File: src/rtl/depuncturer_pkg.sv
// Shared WiFi demodulator definitions: code-rate encodings and depuncturing tables.
// Latency: n/a (types, constants and helpers only).
// Backpressure: n/a.
package depuncturer_pkg;

  // Code rate as carried on the rate input
  typedef enum logic [1:0] {
    RATE_1_2 = 2'd0,
    RATE_2_3 = 2'd1,
    RATE_3_4 = 2'd2,
    RATE_5_6 = 2'd3
  } rate_e;

  localparam int unsigned SOFT_W     = 3;
  localparam int unsigned PHASE_W    = 3;
  localparam int unsigned PAIR_CNT_W = 16;

  // Number of received soft bits per puncturing period, indexed by rate
  localparam logic [PHASE_W-1:0] PERIOD_LEN [4] = '{3'd2, 3'd3, 3'd4, 3'd6};

  // Bit p set when received position p of the period is a B bit.
  //   1/2: A1 B1            2/3: A1 B1 A2
  //   3/4: A1 B1 A2 B3      5/6: A1 B1 A2 B3 A4 B5
  localparam logic [7:0] B_POS_MASK [4] = '{
    8'b0000_0010,
    8'b0000_0010,
    8'b0000_1010,
    8'b0010_1010
  };

  // Phase index of the last received position in the period
  function automatic logic [PHASE_W-1:0] period_last_phase(input logic [1:0] rate);
    return PERIOD_LEN[rate] - 3'd1;
  endfunction

endpackage

File: src/rtl/depuncture_pattern.sv
// Maps (rate, phase) to the role of the received soft bit in the puncturing period.
// Latency: combinational, zero cycles.
// Backpressure: none; pure lookup.
module depuncture_pattern
  import depuncturer_pkg::*;
(
  input  logic [1:0]         rate_i,
  input  logic [PHASE_W-1:0] phase_i,
  output logic               is_b_o,
  output logic               emit_o,
  output logic               period_last_o
);

  // Table lookup; phase 0 is always A1, which is held rather than emitted
  always_comb begin
    is_b_o        = B_POS_MASK[rate_i][phase_i];
    emit_o        = (phase_i != '0);
    period_last_o = (phase_i == period_last_phase(rate_i));
  end

endmodule

File: src/rtl/depuncturer.sv
// Rebuilds mother-code A/B soft-bit pairs from a punctured serial stream, inserting erasures.
// Latency: one cycle from the completing input to the registered output pair.
// Backpressure: none; at most one input per cycle yields at most one pair per cycle.
module depuncturer
  import depuncturer_pkg::*;
#(
  parameter int          Z         = 0,
  parameter logic [2:0]  ERASE_VAL = 3'h0
) (
  input  logic                  clk_i,
  input  logic                  rst_n_i,
  input  logic                  pkt_start_i,
  input  logic [1:0]            rate_i,
  input  logic [SOFT_W-1:0]     data_in_i,
  input  logic                  data_in_dv_i,
  output logic [SOFT_W-1:0]     data_a_o,
  output logic [SOFT_W-1:0]     data_b_o,
  output logic                  erase_a_o,
  output logic                  erase_b_o,
  output logic                  data_out_dv_o,
  output logic [PAIR_CNT_W-1:0] pair_cnt_o
);

  // Registers update with zero delay; a nonzero Z has no synthesizable meaning here
  if (Z != 0) begin : g_z_nonzero
    $error("depuncturer: only Z = 0 is supported");
  end

  logic [1:0]            rate_q, rate_d;
  logic [PHASE_W-1:0]    phase_q, phase_d;
  logic [SOFT_W-1:0]     held_a_q, held_a_d;
  logic [SOFT_W-1:0]     data_a_q, data_a_d;
  logic [SOFT_W-1:0]     data_b_q, data_b_d;
  logic                  erase_a_q, erase_a_d;
  logic                  erase_b_q, erase_b_d;
  logic                  out_dv_q, out_dv_d;
  logic [PAIR_CNT_W-1:0] pair_cnt_q, pair_cnt_d;

  // Packet-start view of the state: a start re-bases everything before the
  // coincident input (if any) is interpreted, so that input becomes phase 0
  logic [1:0]            rate_cur;
  logic [PHASE_W-1:0]    phase_cur;
  logic [SOFT_W-1:0]     held_a_cur;
  logic [PAIR_CNT_W-1:0] pair_cnt_cur;

  logic is_b, emit, period_last;

  // Select live state or freshly restarted packet state
  always_comb begin
    rate_cur     = rate_q;
    phase_cur    = phase_q;
    held_a_cur   = held_a_q;
    pair_cnt_cur = pair_cnt_q;
    if (pkt_start_i) begin
      rate_cur     = rate_i;
      phase_cur    = '0;
      held_a_cur   = '0;
      pair_cnt_cur = '0;
    end
  end

  depuncture_pattern u_pattern (
    .rate_i        (rate_cur),
    .phase_i       (phase_cur),
    .is_b_o        (is_b),
    .emit_o        (emit),
    .period_last_o (period_last)
  );

  // Next state: advance phase on valid input, hold A1 or build the output pair
  always_comb begin
    rate_d     = rate_cur;
    phase_d    = phase_cur;
    held_a_d   = held_a_cur;
    pair_cnt_d = pair_cnt_cur;
    data_a_d   = data_a_q;
    data_b_d   = data_b_q;
    erase_a_d  = erase_a_q;
    erase_b_d  = erase_b_q;
    out_dv_d   = 1'b0;
    if (data_in_dv_i) begin
      phase_d = period_last ? '0 : phase_cur + 3'd1;
      if (!emit) begin
        held_a_d = data_in_i;
      end else begin
        out_dv_d   = 1'b1;
        pair_cnt_d = pair_cnt_cur + 16'd1;
        if (phase_cur == 3'd1) begin
          // B1 completes the only unpunctured pair of the period
          data_a_d  = held_a_cur;
          data_b_d  = data_in_i;
          erase_a_d = 1'b0;
          erase_b_d = 1'b0;
        end else if (is_b) begin
          data_a_d  = ERASE_VAL;
          data_b_d  = data_in_i;
          erase_a_d = 1'b1;
          erase_b_d = 1'b0;
        end else begin
          data_a_d  = data_in_i;
          data_b_d  = ERASE_VAL;
          erase_a_d = 1'b0;
          erase_b_d = 1'b1;
        end
      end
    end
  end

  // State and output registers; reset aborts any packet in flight
  always_ff @(posedge clk_i or negedge rst_n_i) begin
    if (!rst_n_i) begin
      rate_q     <= RATE_1_2;
      phase_q    <= '0;
      held_a_q   <= '0;
      data_a_q   <= '0;
      data_b_q   <= '0;
      erase_a_q  <= 1'b0;
      erase_b_q  <= 1'b0;
      out_dv_q   <= 1'b0;
      pair_cnt_q <= '0;
    end else begin
      rate_q     <= rate_d;
      phase_q    <= phase_d;
      held_a_q   <= held_a_d;
      data_a_q   <= data_a_d;
      data_b_q   <= data_b_d;
      erase_a_q  <= erase_a_d;
      erase_b_q  <= erase_b_d;
      out_dv_q   <= out_dv_d;
      pair_cnt_q <= pair_cnt_d;
    end
  end

  assign data_a_o      = data_a_q;
  assign data_b_o      = data_b_q;
  assign erase_a_o     = erase_a_q;
  assign erase_b_o     = erase_b_q;
  assign data_out_dv_o = out_dv_q;
  assign pair_cnt_o    = pair_cnt_q;

endmodule

File: config.mk
export PLATFORM = asap7
export DESIGN_NAME = depuncturer
export DESIGN_NICKNAME = d
export VERILOG_FILES = /design/src/rtl/depuncturer_pkg.sv /design/src/rtl/depuncture_pattern.sv /design/src/rtl/depuncturer.sv
export SDC_FILE = /design/constraint.sdc
export NUM_CORES = 1
export LEC_CHECK = 0
export ABC_AREA = 1
export BUFFER_PORTS_ARGS = -buffer_cell BUFx2_ASAP7_75t_R
export CORE_MARGIN = 1
export CORE_UTILIZATION = 58
export CORNER = TC
export CTS_CLUSTER_DIAMETER = 5
export DETAILED_ROUTE_END_ITERATION = 8
export GPL_TIMING_DRIVEN = 0
export HOLD_SLACK_MARGIN = 5.0
export PLACE_DENSITY = 0.88
export SETUP_SLACK_MARGIN = 50.0
export SLEW_MARGIN = 10
export SYNTH_ARGS = -nofsm -noshare
export SYNTH_HDL_FRONTEND = slang
export SYNTH_SLANG_ARGS = --single-unit
File: constraint.sdc
# times in ps, capacitances in fF
create_clock -name clk_i -period 580 [get_ports clk_i]
set_clock_uncertainty 5 [all_clocks]
set_input_delay 145 -clock clk_i [delete_from_list [all_inputs] [get_ports clk_i]]
set_output_delay 145 -clock clk_i [all_outputs]
set_load 1 [all_outputs]
File: asap7_excerpts/config.mk
# Some lines of asap7/config.mk
# A value set with ?= is a default, which the design's own settings replace.
export DONT_USE_CELLS          = *x1p*_ASAP7* *xp*_ASAP7*
export DONT_USE_CELLS          += SDF* ICG*
export IO_PLACER_H             ?= M4
export IO_PLACER_V             ?= M5
export MIN_ROUTING_LAYER       ?= M2
export MIN_CLK_ROUTING_LAYER   ?= M4
export MAX_ROUTING_LAYER       ?= M7
File: asap7_excerpts/tech.lef
# Some lines of asap7/lef/asap7_tech_1x_201209.lef
LAYER M1
  TYPE ROUTING ;
  DIRECTION VERTICAL ;
  PITCH 0.036 ;
  WIDTH 0.018 ;
END M1
LAYER M2
  TYPE ROUTING ;
  DIRECTION HORIZONTAL ;
  WIDTH 0.018 ;
  PITCH 0.045 0.036 ;
END M2
LAYER M3
  TYPE ROUTING ;
  DIRECTION VERTICAL ;
  PITCH 0.036 ;
  WIDTH 0.018 ;
END M3
LAYER M4
  TYPE ROUTING ;
  DIRECTION HORIZONTAL ;
  PITCH 0.048 ;
  WIDTH 0.024 ;
END M4
LAYER M5
  TYPE ROUTING ;
  DIRECTION VERTICAL ;
  PITCH 0.048 ;
  WIDTH 0.024 ;
END M5
LAYER M6
  TYPE ROUTING ;
  DIRECTION HORIZONTAL ;
  PITCH 0.064 ;
  WIDTH 0.032 ;
END M6
LAYER M7
  TYPE ROUTING ;
  DIRECTION VERTICAL ;
  PITCH 0.064 ;
  WIDTH 0.032 ;
  TYPE ROUTING ;
  DIRECTION VERTICAL ;
END M7
# Some lines of asap7/lef/asap7sc7p5t_28_R_1x_220121a.lef
SITE asap7sc7p5t
  CLASS CORE ;
  SIZE 0.054 BY 0.270 ;
END asap7sc7p5t
File: asap7_excerpts/setRC.tcl
# Some lines of asap7/setRC.tcl
# Resistance in kohm and capacitance in fF, per um of wire. Final timing uses extracted values instead.
set_layer_rc -layer M2 -resistance 4.62311E-02 -capacitance 1.84542E-01
set_layer_rc -layer M3 -resistance 3.63251E-02 -capacitance 1.53955E-01
set_layer_rc -layer M4 -resistance 2.03083E-02 -capacitance 1.89434E-01
set_layer_rc -layer M5 -resistance 1.93005E-02 -capacitance 1.71593E-01
set_layer_rc -layer M6 -resistance 1.18619E-02 -capacitance 1.76146E-01
set_layer_rc -layer M7 -resistance 1.25311E-02 -capacitance 1.47030E-01
set_wire_rc -signal -resistance 3.23151E-02 -capacitance 1.73323E-01
set_wire_rc -clock -resistance 5.13971E-02 -capacitance 1.44549E-01
File: asap7_excerpts/cells.lib
/* An excerpt, not the whole library; the values are those that the flow read. Cells: for some kinds
   of gate, the type with the most total area after synthesis. Some cells of the worst setup path
   after synthesis are included. Delay tables are given for some arcs of that path. Of an arc's
   conditions, only those that set its delay on the path are kept. All files have the units and
   conditions of the first. Everything else is left out. */
/* asap7/lib/NLDM/asap7sc7p5t_AO_RVT_TT_nldm_211120.lib.gz */
library (asap7sc7p5t_AO_RVT_TT_nldm_211120) {
  delay_model : table_lookup;
  capacitive_load_unit (1,ff);
  leakage_power_unit : "1pW";
  time_unit : "1ps";
  voltage_unit : "1V";
  input_threshold_pct_fall : 50;
  input_threshold_pct_rise : 50;
  nom_temperature : 25;
  nom_voltage : 0.7;
  output_threshold_pct_fall : 50;
  output_threshold_pct_rise : 50;
  slew_lower_threshold_pct_fall : 10;
  slew_lower_threshold_pct_rise : 10;
  slew_upper_threshold_pct_fall : 90;
  slew_upper_threshold_pct_rise : 90;
  operating_conditions (PVT_0P7V_25C) {
    process : 1;
    temperature : 25;
    voltage : 0.7;
  }
  lu_table_template (delay_template_7x7_x1) {
    variable_1 : input_net_transition;
    variable_2 : total_output_net_capacitance;
  }
  cell (AOI21x1_ASAP7_75t_R) {
    area : 0.11664;
    pin (Y) {
      direction : output;
      function : "(!A1 * !B) + (!A2 * !B)";
      max_capacitance : 23.04;
      timing () {
        related_pin : "B";
        timing_sense : negative_unate;
        timing_type : combinational;
        when : "(A1 * !A2)";
        cell_fall (delay_template_7x7_x1) {
          index_1 ("5, 10, 20, 40, 80, 160, 320");
          index_2 ("0.36, 0.72, 1.44, 2.88, 5.76, 11.52, 23.04");
          values ( \
            "5.66255, 6.61559, 8.50153, 12.1318, 19.261, 33.4237, 61.4772", \
            "7.20458, 8.33107, 10.2108, 13.9394, 21.1245, 35.29, 63.1798", \
            "9.29622, 10.8268, 13.32, 17.3159, 24.5138, 38.6495, 66.651", \
            "12.1319, 14.1958, 17.6991, 23.159, 31.7754, 45.9512, 73.7929", \
            "15.9794, 18.7919, 23.5678, 31.1132, 42.687, 60.04, 88.3349", \
            "21.3126, 25.0905, 31.4873, 41.7535, 57.5629, 81.4215, 116.768", \
            "28.3117, 33.3363, 41.7719, 55.6859, 77.2908, 110.072, 158.361" \
          );
        }
      }
    }
    pin (A1) {
      direction : input;
      capacitance : 1.11252;
    }
    pin (A2) {
      direction : input;
      capacitance : 0.963289;
    }
    pin (B) {
      direction : input;
      capacitance : 1.13437;
    }
  }
}
/* asap7/lib/NLDM/asap7sc7p5t_INVBUF_RVT_TT_nldm_220122.lib.gz */
library (asap7sc7p5t_INVBUF_RVT_TT_nldm_211120) {
  cell (INVx1_ASAP7_75t_R) {
    area : 0.04374;
    leakage_power () {
      value : 51.1588;
    }
    pin (Y) {
      direction : output;
      function : "!A";
      max_capacitance : 46.08;
    }
    pin (A) {
      direction : input;
      capacitance : 0.619928;
    }
  }
}
/* asap7/lib/NLDM/asap7sc7p5t_OA_RVT_TT_nldm_211120.lib.gz */
library (asap7sc7p5t_OA_RVT_TT_nldm_211120) {
  lu_table_template (delay_template_7x7_x1) {
    variable_1 : input_net_transition;
    variable_2 : total_output_net_capacitance;
  }
  cell (OAI21x1_ASAP7_75t_R) {
    area : 0.11664;
    leakage_power () {
      value : 140.085;
    }
    pin (Y) {
      direction : output;
      function : "(!A1 * !A2) + (!B)";
      max_capacitance : 46.08;
      timing () {
        related_pin : "B";
        timing_sense : negative_unate;
        timing_type : combinational;
        when : "(!A1 * A2)";
        cell_rise (delay_template_7x7_x1) {
          index_1 ("5, 10, 20, 40, 80, 160, 320");
          index_2 ("0.72, 1.44, 2.88, 5.76, 11.52, 23.04, 46.08");
          values ( \
            "5.88369, 7.38164, 10.3578, 16.1743, 27.6714, 50.6539, 96.2304", \
            "7.60253, 9.22537, 12.1412, 17.976, 29.5605, 52.441, 97.9558", \
            "10.0604, 12.2765, 15.8883, 21.7398, 33.3176, 56.1454, 101.611", \
            "13.3827, 16.5399, 21.5145, 29.0774, 40.9278, 63.4128, 109.339", \
            "17.9001, 22.2885, 29.1687, 39.7426, 55.1024, 79.0053, 123.973", \
            "23.9921, 30.0369, 39.4875, 54.3169, 75.889, 107.361, 154.853", \
            "32.6278, 40.5544, 53.4187, 73.6242, 103.975, 147.918, 211.22" \
          );
        }
      }
    }
    pin (A1) {
      direction : input;
      capacitance : 1.1124;
    }
    pin (A2) {
      direction : input;
      capacitance : 0.952497;
    }
    pin (B) {
      direction : input;
      capacitance : 1.25069;
    }
  }
}
/* asap7/lib/NLDM/asap7sc7p5t_SEQ_RVT_TT_nldm_220123.lib */
library (asap7sc7p5t_SEQ_RVT_TT_nldm_220123) {
  cell (DFFASRHQNx1_ASAP7_75t_R) {
    area : 0.37908;
    leakage_power () {
      value : 288.555;
    }
    pin (QN) {
      direction : output;
      function : "IQN";
      max_capacitance : 46.08;
    }
    pin (CLK) {
      direction : input;
      capacitance : 0.462899;
    }
    pin (D) {
      direction : input;
      capacitance : 0.561679;
    }
    pin (RESETN) {
      direction : input;
      capacitance : 0.73979;
    }
    pin (SETN) {
      direction : input;
      capacitance : 1.07945;
    }
    ff (IQN,IQNN) {
      clear : "!SETN";
      clocked_on : "CLK";
      next_state : "!D";
      preset : "!RESETN";
    }
  }
}
/* asap7/lib/NLDM/asap7sc7p5t_SIMPLE_RVT_TT_nldm_211120.lib.gz */
library (asap7sc7p5t_SIMPLE_RVT_TT_nldm_211120) {
  cell (NOR2x1_ASAP7_75t_R) {
    area : 0.08748;
    leakage_power () {
      value : 82.0628;
    }
    pin (Y) {
      direction : output;
      function : "(!A * !B)";
      max_capacitance : 46.08;
    }
    pin (A) {
      direction : input;
      capacitance : 1.00136;
    }
    pin (B) {
      direction : input;
      capacitance : 1.01718;
    }
  }
}
# Use of the excerpt's cells after synthesis
[synth_cells_by_type]
columns = ["cell", "count", "area_um2"]
rows = [
  ["DFFASRHQNx1", 33, 12.510],
  ["NOR2x1", 32, 2.799],
  ["INVx1", 46, 2.012],
  ["OAI21x1", 17, 1.983],
  ["AOI21x1", 8, 0.933],
  ["other types (24)", 98, 11.839],
  ["all cells", 234, 32.076],
]

# Worst setup path after synthesis, arc by arc
# OpenSTA, ideal clock, no wires.
[synth_launch]
kind = "input to register"
port_arrival_ps = 145.0
[synth_path_arcs]
columns = ["cell", "pins", "edge_in_out", "input_transition_ps", "fanout", "load_cap_fF", "arc_delay_ps", "t_out_ps"]
rows = [
  ["BUFx12f", "A->Y", "rise->rise", 0.0, 10, 10.43, 15.5, 160.5],
  ["NOR2x2", "A->Y", "rise->fall", 13.1, 5, 4.78, 17.2, 177.7],
  ["OAI21x1", "A1->Y", "fall->rise", 25.1, 8, 8.28, 46.3, 224.0],
  ["BUFx3", "A->Y", "rise->rise", 78.6, 10, 7.40, 41.6, 265.6],
  ["AND2x2", "B->Y", "rise->rise", 27.4, 1, 1.13, 25.2, 290.8],
  ["AOI21x1", "B->Y", "rise->fall", 10.9, 1, 1.25, 10.0, 300.8],
  ["OAI21x1", "B->Y", "fall->rise", 14.9, 1, 0.56, 8.4, 309.1],
]
[synth_capture]
arrival_ps = 309.1
t_required_ps = 546.8
slack_ps = 237.7

==> results by group <==
Outcome
  – Result of the run: completed

Setup path
  – Depth of the worst register-to-register path: 7
  – Worst reg-to-reg setup slack: 295 ps
  – Reg-to-reg critical path endpoint: pair_cnt_o[9]$_DFF_PN0_
  – CP Capture Type: output pin
  – Reg2Reg Launch Point: phase_q[1]$_DFF_PN0_
  – Worst endpoint required time: 430 ps
  – Critical path fanouts, max: 3
  – Critical-path cell with the highest stage delay: DFFASRHQNx1_ASAP7_75t_R
  – Type of origin of the critical path: flop
  – Top cell family by delay on the critical path: flip-flops
  – Max stage delay on crit path: 76 ps
  – Worst path buffer plus inverter count: 2
  – Ordered list of cells on the worst path: INVx1 > BUFx2
  – Arrival time at the worst endpoint: 179 ps
  – Worst setup path startpoint: pair_cnt_o[1]$_DFF_PN0_
  – Critical path class: flop to output pin

Route
  – Routed len/inst: 1.41 µm
  – Detailed-route vias per instance: 5.84
  – Count of antenna-violating nets left after detailed routing: 0
  – Total length of routed wires: 505 µm
  – DRC viols: 0
  – Number of DRC violations after detailed-routing iteration 0: 35
  – Count of TritonRoute iterations in the first routing pass: 3
  – Via Count: 2,095

Global routing
  – Global-route usage over all layers: 7.66%
  – Pin count of the biggest net entering global routing: 34
  – Vias in the first global route: 2,016
  – Total congestion overflow after global routing: 0
  – Wire length of the first global-routing pass: 876 µm

STA
  – Total count of hold-check failures in the final report: 0
  – Final-report max-slew violation count: 0
  – RSZ-0062 raised after global routing: false
  – Worst Setup Slack, final: 251 ps
  – Actual transition at the worst max-transition pin: 142 ps
  – Max-Slew Margin vs Limit: 55.5%
  – Share of the clock period used by the worst path after layout: 56.7%
  – Final setup viols: 0
  – Achievable Freq: 3.04 GHz
  – Crit path time final: 329 ps
  – Sum Neg Setup Slack: 0 ps

Clock network
  – Setup Fix Bufs, Post-CTS: 0
  – Max H-tree Level: 2
  – Maximum buffer depth of the clock tree: 2
  – Count of instances resized after the clock tree is built: 0
  – Clk slew on worst S/H paths: 32 ps
  – Buffer cell driving the clock tree root: BUFx2_ASAP7_75t_R
  – Clock tree from TritonCTS: built
  – Clock net sink count: 33
  – Number of buffers inserted during clock tree synthesis: 5
  – Hold-fix buffer count after cts: 0
  – Latest clock arrival within the worst-skew pair: 51 ps

Die
  – Number of I/O pins: 34
  – Chip height: 9.44 µm
  – Horizontal die dimension: 9.44 µm
  – Cell Rows: 27
  – Area inside the core boundary: 53.9 µm²
  – Effective utilization at floorplan: 59.5%
  – Die footprint: 89.0 µm²

Placement
  – Port Buffers: 31
  – Worst Setup Slack post-DPL: 220 ps
  – DP Wirelength: 406 µm
  – Placer's final routability congestion estimate: 0.543
  – Post-place instance area: 37.3 µm²

Logic synthesis
  – Cell type with the largest total area after synthesis: DFFASRHQNx1_ASAP7_75t_R
  – Mean Syn Cell Area: 0.137 µm²
  – Unique masters post-synth: 29
  – Mapped Area: 32.1 µm²
  – Proportion of synthesized flip-flops having asynchronous set or reset: 100%
  – Number of register bits inferred by synthesis: 33
  – Most instantiated flip-flop cell in the synthesis netlist: DFFASRHQNx1_ASAP7_75t_R
  – Post-Syn Instances: 234
  – Top post-synthesis cells by area: DFFASRHQNx1_ASAP7_75t_R 39%, NOR2x1_ASAP7_75t_R 8.7%, INVx1_ASAP7_75t_R 6.3%
  – Ranking of synthesized cells by instance count: 46 x INVx1_ASAP7_75t_R, 33 x DFFASRHQNx1_ASAP7_75t_R, 32 x NOR2x1_ASAP7_75t_R
  – Most instantiated library cell after synthesis: INVx1_ASAP7_75t_R
  – Top cell type's share of synthesized area: 39.0%
  – Warnings from Yosys: 1
  – Sequential element share of the synthesized area: 39.0%

Pwr
  – Power per standard cell area: 4080 mW/mm²
  – Design internal power: 102 µW
  – Switching Share: 34.7%
  – Share of total power in sequential cells: 38.6%
  – Portion of total power attributed to the clock network: 30.1%
  – Switching Power: 54.0 µW
  – Part of the power in combinational logic: 31.4%
  – Leakage: 26.8 nW
  – Worst VDD drop: 1.53 mV

Cells and area
  – Share of final-layout standard cells stronger than drive strength 1: 28.9%
  – Layout overhead on the synthesized area: 19.0%
  – Final layout net count: 313
  – Number of diodes added for antenna fixing: 0
  – Total non-filler cell area in the finished layout: 38.2 µm²

Worst hold path
  – Hold Startpoint: rate_q[0]$_DFF_PN0_
  – Count of cells along the worst hold path: 1
  – Tightest Hold Check Type: flop to flop
  – End point of the most critical hold path: rate_q[0]$_DFF_PN0_

Run
  – Number of max-capacitance violations reported: 0
per-stage QoR:
stage | total power [mW] | hold slack (ps) | cells | util, %
2_1_floorplan | 0.0991 | 57.9 | 266 | -
3_3_place_gp | 0.110 | 61.7 | 351 | 69.2
3_5_place_dp | 0.111 | 60.5 | 351 | 69.2
4_1_cts | 0.156 | 60.4 | 359 | 70.7
5_1_grt | 0.161 | 62.7 | 359 | 70.7
6_report | 0.156 | 60.8 | 359 | 70.7
power groups by stage:
stage	clock [mW]	combinational [mW]	sequential, mW
finish	0.0469	0.0488	0.0601
global route	0.0491	0.0516	0.0605
CTS	0.0472	0.0491	0.0601
floorplan	0	0.0380	0.0611
detailed placement	0	0.0489	0.0617
global placement	0	0.0484	0.0615
kinds of logic after synthesis:
logic type	count (synthesis)	synth area share, %
compound gates	37	12.8
xor+xnor	12	6.09
buf+inv	55	9.95
flops	33	39.0
other cells	1	0.136
simple gates	96	32.0
metal layers:
| layer | wire [µm] | vias up | share of wire (%) | track usage (%) |
|---|---|---|---|---|
| M5 | 21 | 0 | 4.2 | 2.80 |
| M3 | 252 | 126 | 50 | 15.4 |
| M7 | 0 | - | 0 | 0 |
| M6 | 0 | 0 | 0 | 0 |
| M2 | 182 | 1134 | 36 | 16.9 |
| M4 | 49 | 25 | 9.7 | 2.22 |
| M1 | - | 810 | - | - |
flip-flops by register name, indices dropped and copies added, names as in the netlist:
signal,flops
pair_cnt_o,16
data_a_o,3
data_b_o,3
held_a_q,3
phase_q,3
rate_q,2
data_out_dv_o,1
erase_a_o,1
erase_b_o,1
cell usage in the layout, fill, tap and decap left out, types with 3 or more instances in the layout:
cell,synthesis,layout
NOR3x1_ASAP7_75t_R,6,6
BUFx2_ASAP7_75t_R,1,38
NAND2x2_ASAP7_75t_R,3,3
INVx1_ASAP7_75t_R,46,46
NOR2x1_ASAP7_75t_R,32,32
XOR2x2_ASAP7_75t_R,10,10
AND3x1_ASAP7_75t_R,5,5
OA21x2_ASAP7_75t_R,3,3
AO21x1_ASAP7_75t_R,7,7
OAI21x1_ASAP7_75t_R,17,17
NAND2x1_ASAP7_75t_R,18,18
AOI21x1_ASAP7_75t_R,8,8
DFFASRHQNx1_ASAP7_75t_R,33,33
TIEHIx1_ASAP7_75t_R,1,33
NOR2x2_ASAP7_75t_R,3,3
NAND3x1_ASAP7_75t_R,6,6
AND2x2_ASAP7_75t_R,17,17
cell type report:
cell class	instances	area (µm²)
sequential	33	12.5
clock buffer	8	0.846
multi-input combinational	145	16.3
tie	33	1.44
buffer	6	0.977
timing repair buffer	31	2.26
inverter	49	2.22
tap	54	1.57
fill	275	15.8
worst max-delay path by stage:
stage	cells past startpoint	end	slack, ps
after detailed placement	8	pair_cnt_o[9]$_DFF_PN0_	220
final	2	pair_cnt_o[1]	251
after global routing	2	pair_cnt_o[1]	243
after global placement	7	data_a_o[2]$_DFFE_PN0P_	222
after CTS	2	pair_cnt_o[1]	251
after floorplan	7	data_a_o[0]$_DFFE_PN0P_	238
No activity file was read; power rests on OpenSTA's default activity.
